<file path="config.mk">
export PLATFORM = asap7
export DESIGN_NAME = catch_game_ctrl_flat
export DESIGN_NICKNAME = d
export VERILOG_FILES = /design/src/rtl/catch_game_if.sv /design/src/rtl/catch_game_ctrl.sv /design/src/flat_wrapper.sv
export SDC_FILE = /design/constraint.sdc
export NUM_CORES = 1
export LEC_CHECK = 0
export BUFFER_PORTS_ARGS = -buffer_cell BUFx2_ASAP7_75t_R
export CAP_MARGIN = 0
export CELL_PAD_IN_SITES_DETAIL_PLACEMENT = 1
export CELL_PAD_IN_SITES_GLOBAL_PLACEMENT = 2
export CORE_UTILIZATION = 42
export CORNER = BC
export DETAILED_ROUTE_END_ITERATION = 7
export GPL_TIMING_DRIVEN = 0
export PLACE_DENSITY = 0.91
export SYNTH_ARGS = -nofsm -noshare
export SYNTH_HDL_FRONTEND = slang
export SYNTH_SLANG_ARGS = --single-unit
</file>
<file path="constraint.sdc">
# times in ps, capacitances in fF
create_clock -name clk -period 400 [get_ports clk]
set_clock_uncertainty 5 [all_clocks]
set_input_delay 80 -clock clk [delete_from_list [all_inputs] [get_ports clk]]
set_output_delay 80 -clock clk [all_outputs]
set_load 1 [all_outputs]
</file>
<file path="src/rtl/catch_game_if.sv">
// Link between the catch-game controller and the LED datapath.
// Signalling: hit/miss are single-cycle pulses from the datapath, sampled on
// every clk edge with no back-pressure; tick is a single-cycle strobe from the
// controller. Every other field is a registered status level, valid every cycle.
interface catch_game_if;
    logic       hit;
    logic       miss;
    logic       tick;
    logic [2:0] state;
    logic [2:0] level;
    logic [1:0] lives;
    logic [6:0] score;
    logic       flash;
    logic       game_over;

    modport master (
        input  hit, miss,
        output tick, state, level, lives, score, flash, game_over
    );

    modport slave (
        output hit, miss,
        input  tick, state, level, lives, score, flash, game_over
    );
endinterface

</file>
<file path="src/rtl/catch_game_ctrl.sv">
// Game sequencer for the LED-catch datapath: start-button debounce,
// IDLE/PLAY/LEVEL_UP/OVER FSM, level-dependent shift tick, and the score,
// lives and level counters.
// Optional feature: define CATCH_PAUSE_EN to add the PAUSE state (press in
// PLAY freezes the game, press in PAUSE resumes it).
module catch_game_ctrl #(
    parameter int BASE_DIV       = 5_000_000,
    parameter int DIV_STEP       = 500_000,
    parameter int MAX_LEVEL      = 7,
    parameter int HITS_PER_LEVEL = 4,
    parameter int LIVES          = 3,
    parameter int FLASH_TICKS    = 4,
    parameter int DEB_CYCLES     = 1_000_000
) (
    input  logic         clk,
    input  logic         rst,
    input  logic         start_btn,
    catch_game_if.master bus
);

    typedef enum logic [2:0] {
        S_IDLE     = 3'd0,
        S_PLAY     = 3'd1,
        S_LEVEL_UP = 3'd2,
`ifdef CATCH_PAUSE_EN
        S_OVER     = 3'd3,
        S_PAUSE    = 3'd4
`else
        S_OVER     = 3'd3
`endif
    } state_t;

    localparam int HCW = $clog2(HITS_PER_LEVEL + 1);
    localparam int DCW = $clog2(DEB_CYCLES + 1);
    localparam int FCW = $clog2(FLASH_TICKS + 1);

    localparam logic [31:0] BASE_P     = 32'(BASE_DIV);
    localparam logic [31:0] STEP_P     = 32'(DIV_STEP);
    localparam logic [2:0]  MAX_L      = 3'(MAX_LEVEL);
    localparam logic [1:0]  LIVES_INIT = 2'(LIVES);
    localparam logic [HCW-1:0] HIT_LAST  = HCW'(HITS_PER_LEVEL - 1);
    localparam logic [DCW-1:0] DEB_LAST  = DCW'(DEB_CYCLES - 1);
    localparam logic [FCW-1:0] FLASH_LAST = FCW'(FLASH_TICKS - 1);

    state_t         state_q, state_d;
    logic           btn_s1, btn_s2, btn_deb, btn_deb_q, press;
    logic [DCW-1:0] deb_cnt;
    logic [31:0]    div_cnt, period;
    logic           wrap, div_clear, pause_edge;
    logic [FCW-1:0] flash_cnt;
    logic [HCW-1:0] hit_cnt;
    logic [2:0]     level_q;
    logic [1:0]     lives_q;
    logic [6:0]     score_q;
    logic           tick_q, flash_q, over_q;
    logic           do_init, do_hit, do_miss, do_level;

    // Synchronise the raw button, then accept a new level only after it has
    // differed from the debounced value for DEB_CYCLES consecutive cycles.
    always_ff @(posedge clk) begin
        if (rst) begin
            btn_s1    <= 1'b0;
            btn_s2    <= 1'b0;
            btn_deb   <= 1'b0;
            btn_deb_q <= 1'b0;
            deb_cnt   <= '0;
        end else begin
            btn_s1    <= start_btn;
            btn_s2    <= btn_s1;
            btn_deb_q <= btn_deb;
            if (btn_s2 == btn_deb) begin
                deb_cnt <= '0;
            end else if (deb_cnt == DEB_LAST) begin
                btn_deb <= btn_s2;
                deb_cnt <= '0;
            end else begin
                deb_cnt <= deb_cnt + 1'b1;
            end
        end
    end

    assign press = btn_deb & ~btn_deb_q;

    // Tick period shrinks with level in PLAY; LEVEL_UP always times in base periods.
    assign period = (state_q == S_LEVEL_UP) ? BASE_P : (BASE_P - 32'(level_q) * STEP_P);
    assign wrap   = (div_cnt == period - 32'd1);

`ifdef CATCH_PAUSE_EN
    assign pause_edge = (state_q == S_PAUSE) || (state_d == S_PAUSE);
`else
    assign pause_edge = 1'b0;
`endif
    // PLAY<->PAUSE keeps the divider count so the game resumes mid-period.
    assign div_clear = (state_d != state_q) && !pause_edge;

    // FSM state register.
    always_ff @(posedge clk) begin
        if (rst) state_q <= S_IDLE;
        else     state_q <= state_d;
    end

    // Next-state logic and the per-cycle counter update requests.
    always_comb begin
        state_d  = state_q;
        do_init  = 1'b0;
        do_hit   = 1'b0;
        do_miss  = 1'b0;
        do_level = 1'b0;
        case (state_q)
            S_IDLE, S_OVER: begin
                if (press) begin
                    state_d = S_PLAY;
                    do_init = 1'b1;
                end
            end
            S_PLAY: begin
`ifdef CATCH_PAUSE_EN
                if (press) state_d = S_PAUSE;
                else
`endif
                if (bus.miss) begin
                    // A simultaneous hit is dropped: the miss wins.
                    do_miss = 1'b1;
                    if (lives_q == 2'd1) state_d = S_OVER;
                end else if (bus.hit) begin
                    do_hit = 1'b1;
                    if (hit_cnt == HIT_LAST && level_q < MAX_L) state_d = S_LEVEL_UP;
                end
            end
            S_LEVEL_UP: begin
                if (wrap && flash_cnt == FLASH_LAST) begin
                    state_d  = S_PLAY;
                    do_level = 1'b1;
                end
            end
`ifdef CATCH_PAUSE_EN
            S_PAUSE: begin
                if (press) state_d = S_PLAY;
            end
`endif
            default: state_d = S_IDLE;
        endcase
    end

    // Divider, flash timer, game counters and registered outputs.
    always_ff @(posedge clk) begin
        if (rst) begin
            div_cnt   <= '0;
            flash_cnt <= '0;
            hit_cnt   <= '0;
            level_q   <= '0;
            lives_q   <= LIVES_INIT;
            score_q   <= '0;
            tick_q    <= 1'b0;
            flash_q   <= 1'b0;
            over_q    <= 1'b0;
        end else begin
            tick_q  <= (state_q == S_PLAY) && (state_d == S_PLAY) && wrap;
            flash_q <= (state_d == S_LEVEL_UP);
            over_q  <= (state_d == S_OVER);

            if (div_clear) begin
                div_cnt <= '0;
            end else if (state_q == S_PLAY || state_q == S_LEVEL_UP) begin
                div_cnt <= wrap ? 32'd0 : div_cnt + 32'd1;
            end

            if (state_q != S_LEVEL_UP || state_d != S_LEVEL_UP) flash_cnt <= '0;
            else if (wrap)                                       flash_cnt <= flash_cnt + 1'b1;

            if (do_init) begin
                score_q <= '0;
                lives_q <= LIVES_INIT;
                level_q <= '0;
                hit_cnt <= '0;
            end
            if (do_miss) lives_q <= lives_q - 2'd1;
            if (do_hit) begin
                if (score_q != 7'd127) score_q <= score_q + 7'd1;
                // Zero on reaching the quota: wraps at MAX_LEVEL, and is the
                // fresh count for the next level otherwise.
                hit_cnt <= (hit_cnt == HIT_LAST) ? '0 : hit_cnt + 1'b1;
            end
            if (do_level) begin
                level_q <= level_q + 3'd1;
                hit_cnt <= '0;
            end
        end
    end

    assign bus.tick      = tick_q;
    assign bus.state     = state_q;
    assign bus.level     = level_q;
    assign bus.lives     = lives_q;
    assign bus.score     = score_q;
    assign bus.flash     = flash_q;
    assign bus.game_over = over_q;

endmodule
</file>
<file path="src/flat_wrapper.sv">
// flat-port wrapper written by rule: the top's interface ports become plain ports
module catch_game_ctrl_flat 
#(
    parameter int BASE_DIV       = 5_000_000,
    parameter int DIV_STEP       = 500_000,
    parameter int MAX_LEVEL      = 7,
    parameter int HITS_PER_LEVEL = 4,
    parameter int LIVES          = 3,
    parameter int FLASH_TICKS    = 4,
    parameter int DEB_CYCLES     = 1_000_000
)
  (clk, rst, start_btn, bus_hit, bus_miss, bus_tick, bus_state, bus_level, bus_lives, bus_score, bus_flash, bus_game_over);
  catch_game_if bus_i ();
  input  logic clk;
  input  logic rst;
  input  logic start_btn;
  input wire logic [$bits(bus_i.hit)-1:0] bus_hit;
  input wire logic [$bits(bus_i.miss)-1:0] bus_miss;
  output wire logic [$bits(bus_i.tick)-1:0] bus_tick;
  output wire logic [$bits(bus_i.state)-1:0] bus_state;
  output wire logic [$bits(bus_i.level)-1:0] bus_level;
  output wire logic [$bits(bus_i.lives)-1:0] bus_lives;
  output wire logic [$bits(bus_i.score)-1:0] bus_score;
  output wire logic [$bits(bus_i.flash)-1:0] bus_flash;
  output wire logic [$bits(bus_i.game_over)-1:0] bus_game_over;
  assign bus_i.hit = bus_hit;
  assign bus_i.miss = bus_miss;
  assign bus_tick = bus_i.tick;
  assign bus_state = bus_i.state;
  assign bus_level = bus_i.level;
  assign bus_lives = bus_i.lives;
  assign bus_score = bus_i.score;
  assign bus_flash = bus_i.flash;
  assign bus_game_over = bus_i.game_over;
  catch_game_ctrl #(.BASE_DIV(BASE_DIV), .DIV_STEP(DIV_STEP), .MAX_LEVEL(MAX_LEVEL), .HITS_PER_LEVEL(HITS_PER_LEVEL), .LIVES(LIVES), .FLASH_TICKS(FLASH_TICKS), .DEB_CYCLES(DEB_CYCLES)) u_core (.clk(clk), .rst(rst), .start_btn(start_btn), .bus(bus_i));
endmodule
</file>
<file path="asap7_excerpts/config.mk">
# From asap7/config.mk (excerpt)
# A value set with ?= is a default, which the design's own settings replace.
export DONT_USE_CELLS          = *x1p*_ASAP7* *xp*_ASAP7*
export DONT_USE_CELLS          += SDF* ICG*
export IO_PLACER_H             ?= M4
export IO_PLACER_V             ?= M5
export MIN_ROUTING_LAYER       ?= M2
export MIN_CLK_ROUTING_LAYER   ?= M4
export MAX_ROUTING_LAYER       ?= M7
</file>
<file path="asap7_excerpts/tech.lef">
# From asap7/lef/asap7_tech_1x_201209.lef (excerpt)
LAYER M2
  TYPE ROUTING ;
  DIRECTION HORIZONTAL ;
  WIDTH 0.018 ;
  PITCH 0.045 0.036 ;
END M2
LAYER M3
  TYPE ROUTING ;
  DIRECTION VERTICAL ;
  PITCH 0.036 ;
  WIDTH 0.018 ;
END M3
LAYER M4
  TYPE ROUTING ;
  DIRECTION HORIZONTAL ;
  PITCH 0.048 ;
  WIDTH 0.024 ;
END M4
LAYER M5
  TYPE ROUTING ;
  DIRECTION VERTICAL ;
  PITCH 0.048 ;
  WIDTH 0.024 ;
END M5
LAYER M6
  TYPE ROUTING ;
  DIRECTION HORIZONTAL ;
  PITCH 0.064 ;
  WIDTH 0.032 ;
END M6
LAYER M7
  TYPE ROUTING ;
  DIRECTION VERTICAL ;
  PITCH 0.064 ;
  WIDTH 0.032 ;
  TYPE ROUTING ;
  DIRECTION VERTICAL ;
END M7
# From asap7/lef/asap7sc7p5t_28_R_1x_220121a.lef (excerpt)
SITE asap7sc7p5t
  CLASS CORE ;
  SIZE 0.054 BY 0.270 ;
END asap7sc7p5t
</file>
<file path="asap7_excerpts/setRC.tcl">
# From asap7/setRC.tcl (excerpt)
# kohm/um and fF/um, for estimates until the routed wires are extracted.
set_layer_rc -layer M2 -resistance 4.62311E-02 -capacitance 1.84542E-01
set_layer_rc -layer M3 -resistance 3.63251E-02 -capacitance 1.53955E-01
set_layer_rc -layer M4 -resistance 2.03083E-02 -capacitance 1.89434E-01
set_layer_rc -layer M5 -resistance 1.93005E-02 -capacitance 1.71593E-01
set_layer_rc -layer M6 -resistance 1.18619E-02 -capacitance 1.76146E-01
set_layer_rc -layer M7 -resistance 1.25311E-02 -capacitance 1.47030E-01
set_wire_rc -signal -resistance 3.23151E-02 -capacitance 1.73323E-01
set_wire_rc -clock -resistance 5.13971E-02 -capacitance 1.44549E-01
</file>
<file path="asap7_excerpts/cells.lib">
/* Excerpt of the cell library that the flow read, with its values unchanged. Cells: for some kinds
   of gate, the type with the most total area after synthesis. It also covers part of the worst
   setup path after layout. Delay tables are given for some arcs of that path, cut to the rows and
   columns near its slews and loads. Further tables are examples, with their first few index points
   only. Units and nominal conditions, the same in each file, are given once. Other cells,
   attributes and tables are omitted. */
/* asap7/lib/NLDM/asap7sc7p5t_INVBUF_RVT_FF_nldm_220122.lib.gz */
library (asap7sc7p5t_INVBUF_RVT_FF_nldm_211120) {
  delay_model : table_lookup;
  capacitive_load_unit (1,ff);
  leakage_power_unit : "1pW";
  time_unit : "1ps";
  voltage_unit : "1V";
  nom_temperature : 0;
  nom_voltage : 0.77;
  operating_conditions (PVT_0P77V_0C) {
    process : 1;
    temperature : 0;
    voltage : 0.77;
  }
  lu_table_template (delay_template_7x7_x1) {
    variable_1 : input_net_transition;
    variable_2 : total_output_net_capacitance;
  }
  cell (BUFx3_ASAP7_75t_R) {
    area : 0.08748;
    pin (Y) {
      direction : output;
      function : "A";
      max_capacitance : 92.16;
      timing () {
        related_pin : "A";
        timing_sense : positive_unate;
        timing_type : combinational;
        cell_fall (delay_template_7x7_x1) {
          index_1 ("10, 20");
          index_2 ("5.76, 11.52, 23.04");
          values ( \
            "18.1104, 22.91, 31.9999", \
            "21.196, 26.0084, 35.091" \
          );
        }
      }
    }
    pin (A) {
      direction : input;
      capacitance : 0.693513;
    }
  }
}
/* asap7/lib/NLDM/asap7sc7p5t_SIMPLE_RVT_FF_nldm_211120.lib.gz */
library (asap7sc7p5t_SIMPLE_RVT_FF_nldm_250407) {
  lu_table_template (delay_template_7x7) {
    variable_1 : input_net_transition;
    variable_2 : total_output_net_capacitance;
  }
  power_lut_template (power_template_7x7) {
    variable_1 : input_transition_time;
    variable_2 : total_output_net_capacitance;
  }
  cell (AND2x4_ASAP7_75t_R) {
    area : 0.1458;
    pin (Y) {
      direction : output;
      function : "(A * B)";
      max_capacitance : 184.32;
      timing () {
        related_pin : "B";
        timing_sense : positive_unate;
        timing_type : combinational;
        cell_rise (delay_template_7x7) {
          index_1 ("5, 10, 20");
          index_2 ("2.88, 5.76");
          values ( \
            "14.0492, 16.5452", \
            "15.5063, 17.9984", \
            "18.0845, 20.5913" \
          );
        }
      }
    }
    pin (A) {
      direction : input;
      capacitance : 1.12829;
    }
    pin (B) {
      direction : input;
      capacitance : 1.0873;
    }
  }
  cell (AND3x1_ASAP7_75t_R) {
    area : 0.08748;
    cell_leakage_power : 64.4823;
    leakage_power () {
      value : 64.4823;
    }
    pin (Y) {
      direction : output;
      function : "(A * B * C)";
      max_capacitance : 46.08;
      internal_power () {
        related_pin : "C";
        rise_power (power_template_7x7) {
          index_1 ("5, 10, 20");
          index_2 ("0.72, 1.44, 2.88");
          values ( \
            "0.362125, 0.371959, 0.383826", \
            "0.351447, 0.361175, 0.373079", \
            "0.34154, 0.347904, 0.358508" \
          );
        }
      }
    }
    pin (A) {
      direction : input;
      capacitance : 0.653322;
    }
    pin (B) {
      direction : input;
      capacitance : 0.612447;
    }
    pin (C) {
      direction : input;
      capacitance : 0.645417;
    }
  }
  cell (NAND2x1_ASAP7_75t_R) {
    area : 0.08748;
    cell_leakage_power : 73.0228;
    leakage_power () {
      value : 73.0228;
    }
    pin (Y) {
      direction : output;
      function : "(!A) + (!B)";
      max_capacitance : 46.08;
    }
    pin (A) {
      direction : input;
      capacitance : 1.07898;
    }
    pin (B) {
      direction : input;
      capacitance : 1.08055;
    }
  }
  cell (OR4x1_ASAP7_75t_R) {
    area : 0.10206;
    pin (Y) {
      direction : output;
      function : "(A) + (B) + (C) + (D)";
      max_capacitance : 46.08;
      timing () {
        related_pin : "B";
        timing_sense : positive_unate;
        timing_type : combinational;
        cell_fall (delay_template_7x7) {
          index_1 ("20, 40, 80");
          index_2 ("2.88, 5.76, 11.52");
          values ( \
            "34.3977, 42.3257, 56.4516", \
            "38.4304, 46.4657, 60.6175", \
            "44.6894, 52.8877, 67.3359" \
          );
        }
      }
    }
    pin (A) {
      direction : input;
      capacitance : 0.65693;
    }
    pin (B) {
      direction : input;
      capacitance : 0.613645;
    }
    pin (C) {
      direction : input;
      capacitance : 0.612334;
    }
    pin (D) {
      direction : input;
      capacitance : 0.630443;
    }
  }
  cell (XOR2x2_ASAP7_75t_R) {
    area : 0.16038;
    cell_leakage_power : 157.72;
    leakage_power () {
      value : 157.72;
    }
    pin (Y) {
      direction : output;
      function : "(A * !B) + (!A * B)";
      max_capacitance : 92.16;
    }
    pin (A) {
      direction : input;
      capacitance : 0.995826;
    }
    pin (B) {
      direction : input;
      capacitance : 1.08174;
    }
  }
}
/* asap7/lib/NLDM/asap7sc7p5t_SEQ_RVT_FF_nldm_220123.lib */
library (asap7sc7p5t_SEQ_RVT_FF_nldm_220123) {
  lu_table_template (delay_template_7x7) {
    variable_1 : input_net_transition;
    variable_2 : total_output_net_capacitance;
  }
  power_lut_template (passive_power_template_7x1) {
    variable_1 : input_transition_time;
  }
  cell (DFFHQNx1_ASAP7_75t_R) {
    area : 0.2916;
    leakage_power () {
      value : 150.698;
    }
    pin (QN) {
      direction : output;
      function : "IQN";
      max_capacitance : 46.08;
      timing () {
        related_pin : "CLK";
        timing_sense : non_unate;
        timing_type : rising_edge;
        cell_fall (delay_template_7x7) {
          index_1 ("10, 20, 40");
          index_2 ("1.44, 2.88, 5.76");
          values ( \
            "37.3171, 43.095, 51.954", \
            "40.0331, 45.8049, 54.6668", \
            "43.9543, 49.7248, 58.5865" \
          );
        }
      }
    }
    pin (CLK) {
      direction : input;
      capacitance : 0.52201;
      internal_power () {
        when : "(!D * !QN)";
        fall_power (passive_power_template_7x1) {
          index_1 ("5, 10");
          values ( \
            "0.729938, 0.724046" \
          );
        }
      }
    }
    pin (D) {
      direction : input;
      capacitance : 0.62135;
    }
    ff (IQN,IQNN) {
      clocked_on : "CLK";
      next_state : "!D";
    }
  }
}
</file>
* Word-level counts from Yosys, hierarchy flattened
Cells that the tools add are included. W data, S select, Z words.
Operators by class: magnitude comparators 1, multiplexer cells 27, reductions and logical operators 16, bitwise gates (word level) 3, $mul 1, add/subtract/negate cells 9, eq/ne operators 16
Operators by type and width (number):
- $mux W32 | 2
- $add A32 B1 Y32 const B | 1
- $eq A32 B32 Y1 | 1
- $sub A32 B1 Y32 const B | 1
- $mux W3 | 10
- $sub A23 B22 Y24 const A | 1
- $mux W7 | 3
- $add A20 B1 Y20 const B | 1
- $eq A20 B20 Y1 const B | 1
- $eq A3 B2 Y1 const B | 6
- $mul A3 B14 Y17 const B | 1
- $add A3 B1 Y3 const B | 3
- $mux W1 | 9
- $pmux W3 S3 | 1
- $reduce_or A2 Y1 | 4
- $add A7 B1 Y7 const B | 1
- $ne A7 B7 Y1 const B | 1
- $eq A3 B1 Y1 const B | 2
- $ne A3 B2 Y1 const B | 2
- $reduce_bool A2 Y1 | 3
- $logic_and A1 B1 Y1 | 4
- $mux W2 | 2
- $logic_not A3 Y1 | 1
- $lt A3 B3 Y1 const B | 1
- other kinds (9) | 11
Storage, ports and cells: output and inout bits 18, input port bits 5, bits in registers 80, logic and storage cells 88

* Depth between registers and ports, before layout
depth after elaboration 11, gate-level depth with buffers 10, depth with buffers taken out 7

* Least setup slack after synthesis
No wires, ideal clock.
path kind reg-to-reg, start point register u_core.div_cnt[0], end point register u_core.div_cnt[26], arrival 270.5 ps, path slack 109.6 ps, stages on the path, launching flop included 9, library setup time 14.9 ps, path through DFFHQNx1 OR3x1 OR4x1 OR5x1 BUFx3 OR5x1 OR3x1 XOR2x2 AND2x4
Between the ends: word-level cells in the longest chain between the ends 6, elaborated cells on any way between the ends 8
RTL lines:
- start: declaration | line catch_game_ctrl.sv:48 | logic [31:0] div_cnt, period;
- start signal: assignment | line catch_game_ctrl.sv:165 | div_cnt <= wrap ? 32'd0 : div_cnt + 32'd1;
- $eq A32 B32 Y1 | line catch_game_ctrl.sv:86 | assign wrap = (div_cnt == period - 32'd1);
- $logic_and A1 B1 Y1 | line catch_game_ctrl.sv:131 | if (wrap && flash_cnt == FLASH_LAST) begin
- $mux W3 | line catch_game_ctrl.sv:131
- $pmux W3 S3 | line catch_game_ctrl.sv:109 | case (state_q)
- $ne A3 B3 Y1 | line catch_game_ctrl.sv:94 | assign div_clear = (state_d != state_q) && !pause_edge;
- $reduce_or A2 Y1 (no source line)
Several ways; a longest one is shown, not always the timed one. A chain may end at the register's enable or synchronous reset.

* Final worst setup path
Same ends and word-level chain as after synthesis.

* Use of the excerpt's cells after synthesis
Instances and area:
- DFFHQNx1 | number 79, area of all instances 23.036 sq um
- AND3x1 | number 42, area of all instances 3.674 sq um
- XOR2x2 | number 22, area of all instances 3.528 sq um
- NAND2x1 | number 33, area of all instances 2.887 sq um
- OR4x1 | number 17, area of all instances 1.735 sq um
- AND2x4 | number 3, area of all instances 0.437 sq um
- BUFx3 | number 4, area of all instances 0.350 sq um
- other types (33) | number 302, area of all instances 30.210 sq um
- total | number 502, area of all instances 65.858 sq um

* Cell delays on the worst setup path of the routed design
Loads are pin plus wire capacitance. Wire resistance can move a delay away from a plain table lookup.
Start of the path: path kind reg-to-reg, launch clock arrival 47.5 ps
Arcs:
- DFFHQNx1 | pins CLK -> QN, edge in and out rise -> fall, wire delay to the input 0.0 ps, slew at the input 18.6 ps, fanout 5, load 5.40 fF, arc delay 53.0 ps
- OR3x1 | pins A -> Y, edge in and out fall -> fall, wire delay to the input 0.3 ps, slew at the input 38.0 ps, fanout 5, load 3.85 fF, arc delay 35.3 ps
- OR4x1 | pins B -> Y, edge in and out fall -> fall, wire delay to the input 0.7 ps, slew at the input 25.4 ps, fanout 5, load 4.14 fF, arc delay 38.7 ps
- OR5x1 | pins D -> Y, edge in and out fall -> fall, wire delay to the input 0.7 ps, slew at the input 28.7 ps, fanout 1, load 0.83 fF, arc delay 35.3 ps
- BUFx3 | pins A -> Y, edge in and out fall -> fall, wire delay to the input 0.1 ps, slew at the input 12.2 ps, fanout 8, load 6.81 fF, arc delay 19.2 ps
- OR5x1 | pins C -> Y, edge in and out fall -> fall, wire delay to the input 1.1 ps, slew at the input 15.8 ps, fanout 4, load 4.32 fF, arc delay 43.9 ps
- OR3x1 | pins C -> Y, edge in and out fall -> fall, wire delay to the input 0.6 ps, slew at the input 31.5 ps, fanout 1, load 1.13 fF, arc delay 25.3 ps
- XOR2x2 | pins B -> Y, edge in and out fall -> rise, wire delay to the input 0.1 ps, slew at the input 11.3 ps, fanout 1, load 1.16 fF, arc delay 25.2 ps
- AND2x4 | pins B -> Y, edge in and out rise -> rise, wire delay to the input 0.1 ps, slew at the input 8.3 ps, fanout 1, load 0.67 fF, arc delay 13.1 ps
At the end point: arrival 340.1 ps, required time 435.7 ps, path slack 95.5 ps

==> metrics.txt <==
# TYPE chip_impl_metric gauge
chip_impl_info{name="run_status",value="complete, no violations"} 1
chip_impl_metric{name="clock_sink_count",unit=""} 79
chip_impl_metric{name="max_clock_freq",unit="MHz"} 3280
chip_impl_info{name="criticalPathCategory",value="reg2reg"} 1
chip_impl_metric{name="pwr-share-seq",unit="%"} 54.8
chip_impl_metric{name="vias",unit=""} 4600
chip_impl_metric{name="final.fill_count",unit=""} 997
chip_impl_metric{name="core_region_area",unit="um2"} 155
chip_impl_metric{name="buffer_ports.inserted",unit=""} 20
chip_impl_metric{name="powerDensity",unit="mW/mm2"} 7510
chip_impl_metric{name="clock_network_latency_to_the_later_pin_of_the_worst_skew_pair",unit="ps"} 49
chip_impl_metric{name="routed_wl",unit="um"} 1270
chip_impl_metric{name="p_int",unit="uW"} 425
chip_impl_metric{name="postCtsSetupRepairBufs",unit=""} 0
chip_impl_metric{name="dpl.hpwl",unit="um"} 965
chip_impl_metric{name="synthesized_netlist_cell_count",unit=""} 502
chip_impl_metric{name="switching_power",unit="uW"} 117
chip_impl_metric{name="finish.utilization",unit="%"} 46.6
chip_impl_metric{name="post_cts_resize_count",unit=""} 0
chip_impl_info{name="most_frequent_standard_cell_in_the_layout_excluding_fill_and_tap_cells",value="DFFHQNx1"} 1
chip_impl_metric{name="synth_area",unit="um2"} 65.9
chip_impl_metric{name="routed_via_density",unit=""} 7.30
chip_impl_metric{name="design.portCount",unit=""} 23
chip_impl_metric{name="avgSynthCellArea",unit="um2"} 0.131
chip_impl_metric{name="drv_slew",unit=""} 0
chip_impl_metric{name="drt-initial-drc-count",unit=""} 119
chip_impl_metric{name="cellLeakagePower",unit="uW"} 0.0480
chip_impl_metric{name="grt_max_degree",unit=""} 14
chip_impl_metric{name="m4_wirelength",unit="um"} 70
chip_impl_metric{name="critical_path_arrival",unit="ps"} 340
chip_impl_metric{name="insertedDiodeCount",unit=""} 0
chip_impl_metric{name="detailroute.wirelength.m3",unit="um"} 617
chip_impl_metric{name="p_sw_share",unit="%"} 21.6
chip_impl_metric{name="cp.required",unit="ps"} 436
chip_impl_metric{name="numCtsBuffers",unit=""} 9
chip_impl_metric{name="final_period_minus_worst_setup_slack",unit="ps"} 304
chip_impl_metric{name="die_area",unit="um2"} 211
chip_impl_info{name="worstHoldPathType",value="reg2reg"} 1
chip_impl_metric{name="ys.warnings.count",unit=""} 1
chip_impl_metric{name="chipWidth",unit="um"} 14.5
chip_impl_metric{name="async_reset_ff_share",unit="%"} 0
chip_impl_metric{name="clockBufferDepth",unit=""} 2
chip_impl_metric{name="routedWlPerCell",unit="um"} 2.02
chip_impl_metric{name="tightest_slew_margin_relative_to_the_limit",unit="%"} 81.6
chip_impl_metric{name="hold_viol",unit=""} 0
chip_impl_metric{name="timing.max_cap.violations",unit=""} 0
chip_impl_metric{name="critical_path.max_fanout",unit=""} 8
chip_impl_metric{name="grt-ovfl-total",unit=""} 0
chip_impl_metric{name="std_cell_rows",unit=""} 46
chip_impl_metric{name="grt_util_overall",unit="%"} 7.45
chip_impl_metric{name="synth_seq_cells",unit=""} 79
chip_impl_info{name="setup.worst_path.end_class",value="register"} 1
chip_impl_metric{name="power.share.combinational",unit="%"} 1.9
chip_impl_info{name="nature_of_the_critical_path_startpoint",value="register"} 1
chip_impl_metric{name="preCtsSetupSlack",unit="ps"} 93.9
chip_impl_metric{name="finalHoldWorstSlack",unit="ps"} 27.3
chip_impl_metric{name="tightest_slew",unit="ps"} 58.8
chip_impl_metric{name="routability_cong",unit=""} 0.542
chip_impl_info{name="synth_flop_cell",value="DFFHQNx1"} 1
chip_impl_info{name="yosys-top-cells-area",value="DFFHQNx1, AND3x1, XOR2x2, NAND2x1, OR3x1"} 1
chip_impl_metric{name="synth.top_cell.area_share",unit="%"} 35.0
chip_impl_metric{name="pre_repair_dr_iteration_count",unit=""} 4
chip_impl_metric{name="clk_pin_slew",unit="ps"} 19
chip_impl_metric{name="initial_core_util",unit="%"} 42.5
chip_impl_metric{name="design.final.nets",unit=""} 538
chip_impl_metric{name="timing.final.setup_violations",unit=""} 0
chip_impl_metric{name="holdPathStages",unit=""} 1
chip_impl_metric{name="setup_tns",unit="ps"} 0
chip_impl_info{name="synth.largest_area_cell",value="DFFHQNx1"} 1
chip_impl_metric{name="route.detailed.drc",unit=""} 0
chip_impl_metric{name="synth_fp_nets",unit=""} 507
chip_impl_metric{name="ys_types",unit=""} 40
chip_impl_metric{name="final.period_utilization",unit="%"} 76.1
chip_impl_metric{name="ant_nets",unit=""} 0
chip_impl_metric{name="ctsHtreeMaxLevel",unit=""} 3
chip_impl_metric{name="chipHeight",unit="um"} 14.5
chip_impl_metric{name="layout_setup_ws",unit="ps"} 95.5
chip_impl_metric{name="wl_m2",unit="um"} 547
chip_impl_metric{name="clock_power_share",unit="%"} 43.4
chip_impl_info{name="rsz0062_at_grt",value="false"} 1
chip_impl_metric{name="flow.area_growth_from_synthesis",unit="%"} 9.52
chip_impl_metric{name="layout-drive-gt1-share",unit="%"} 32.7
chip_impl_metric{name="vdd_ir_drop_max",unit="mV"} 1.92
chip_impl_metric{name="grt_first_pass_wirelength",unit="um"} 2050
chip_impl_info{name="root_buffer",value="BUFx4"} 1
chip_impl_metric{name="vias_in_the_first_global_route",unit=""} 4387
chip_impl_metric{name="synth.yosys.seq_area_share",unit="%"} 35.0
chip_impl_info{name="most-common-layout-cells",value="DFFHQNx1, AND3x1, BUFx2, NAND2x1, INVx1"} 1
chip_impl_info{name="tritoncts_clock_tree",value="done"} 1
chip_impl_metric{name="cts_hold_buffers",unit=""} 0
chip_impl_metric{name="worstRegToRegCells",unit=""} 8
==> logic make-up after synthesis <==
| kind of cell | count (synthesis) | share of synthesized area, % |
|---|---|---|
| and+or+nand+nor | 238 | 34.8 |
| AOI/OAI and AO/OA | 86 | 15.4 |
| DFF | 79 | 35.0 |
| buffers and inverters | 63 | 6.22 |
| xor gates and xnor gates | 35 | 8.57 |
| other | 1 | 0.0664 |
==> flip-flops by register name, indices dropped and copies added (netlist names), 2 cells and up <==
name and count:
u_core.div_cnt 32, u_core.hit_cnt 3, u_core.bus.state 2, u_core.deb_cnt 20, u_core.flash_cnt 3, u_core.bus.level 3
u_core.bus.score 7, u_core.bus.lives 2
==> synthesized netlist by cell type (2+ instances only) <==
cell and n:
XNOR2x1 2, XNOR2x2 11, OA21x2 16, AND3x1 42, INVx2 3, AND5x1 9
AO21x1 20, BUFx4f 3, OAI21x1 17, BUFx3 4, AOI21x1 8, OA211x2 10
OR5x1 15, AND2x4 3, BUFx2 16, AOI221x1 2, AND4x1 21, NAND2x1 33
AO211x2 2, XOR2x2 22, OR3x1 30, NOR3x1 4, DFFHQNx1 79, AOI211x1 5
AO22x1 2, BUFx6f 4, NOR2x1 19, OR4x1 17, INVx1 32, AND2x2 23
OR2x2 19
==> power by group through the flow <==
| stage | clock network [uW] | logic (uW) | registers (uW) |
|---|---|---|---|
| final | 235 | 10.1 | 297 |
| after floorplan | 0 | 7.92 | 308 |
| after CTS | 238 | 10.2 | 297 |
| after detailed placement | 0 | 10.2 | 308 |
| after global placement | 0 | 10.1 | 308 |
| after global routing | 246 | 10.7 | 296 |
==> path summary, 6_finish.rpt <==
check | slack [ps] | end | startpoint
hold / removal | 27 | u_core.btn_s2 | u_core.btn_s1
hold reg to reg | 27 | u_core.btn_s2 | u_core.btn_s1
setup reg to reg | 96 | u_core.div_cnt[26] | u_core.div_cnt[0]
setup / recovery | 96 | u_core.div_cnt[26] | u_core.div_cnt[0]
==> stage by stage <==
step / instance area (um2) / total power (uW) / cells
2_1_floorplan: 65.9 / 316 / 502
3_3_place_gp: 70.0 / 318 / 614
3_5_place_dp: 70.0 / 319 / 614
4_1_cts: 72.1 / 545 / 630
5_1_grt: 72.1 / 553 / 630
6_report: 72.1 / 542 / 630
==> per-layer routing <==
| metal | track usage [%] | vias up | share of wire (%) |
|---|---|---|---|
| M1 | - | 1844 | - |
| M7 | 0 | - | 0 |
| M4 | 1.58 | 36 | 5.5 |
| M5 | 2.72 | 0 | 2.8 |
| M6 | 0 | 0 | 0 |
| M2 | 17.4 | 2556 | 43 |
| M3 | 14.6 | 164 | 48 |
==> critical path: stages, from the launching register on <==
cell and delay (ps):
DFFHQNx1 53, OR3x1 35, OR4x1 39, OR5x1 35, BUFx3 19, OR5x1 44, OR3x1 25, XOR2x2 25
AND2x4 13
==> cell type report <==
type,instances,area [um2],share of cell area [%]
Clock inverter,2,0.190,0.263
Multi-Input combinational cell,359,38.7,53.6
Inverter,36,1.65,2.28
Tap cell,92,2.68,3.72
Timing Repair Buffer,20,1.46,2.02
Sequential cell,79,23.0,31.9
Tie cell,1,0.0437,0.0606
Buffer,27,2.45,3.40
Clock buffer,14,1.94,2.69
Note: power is estimated with default switching activity, not from simulation.
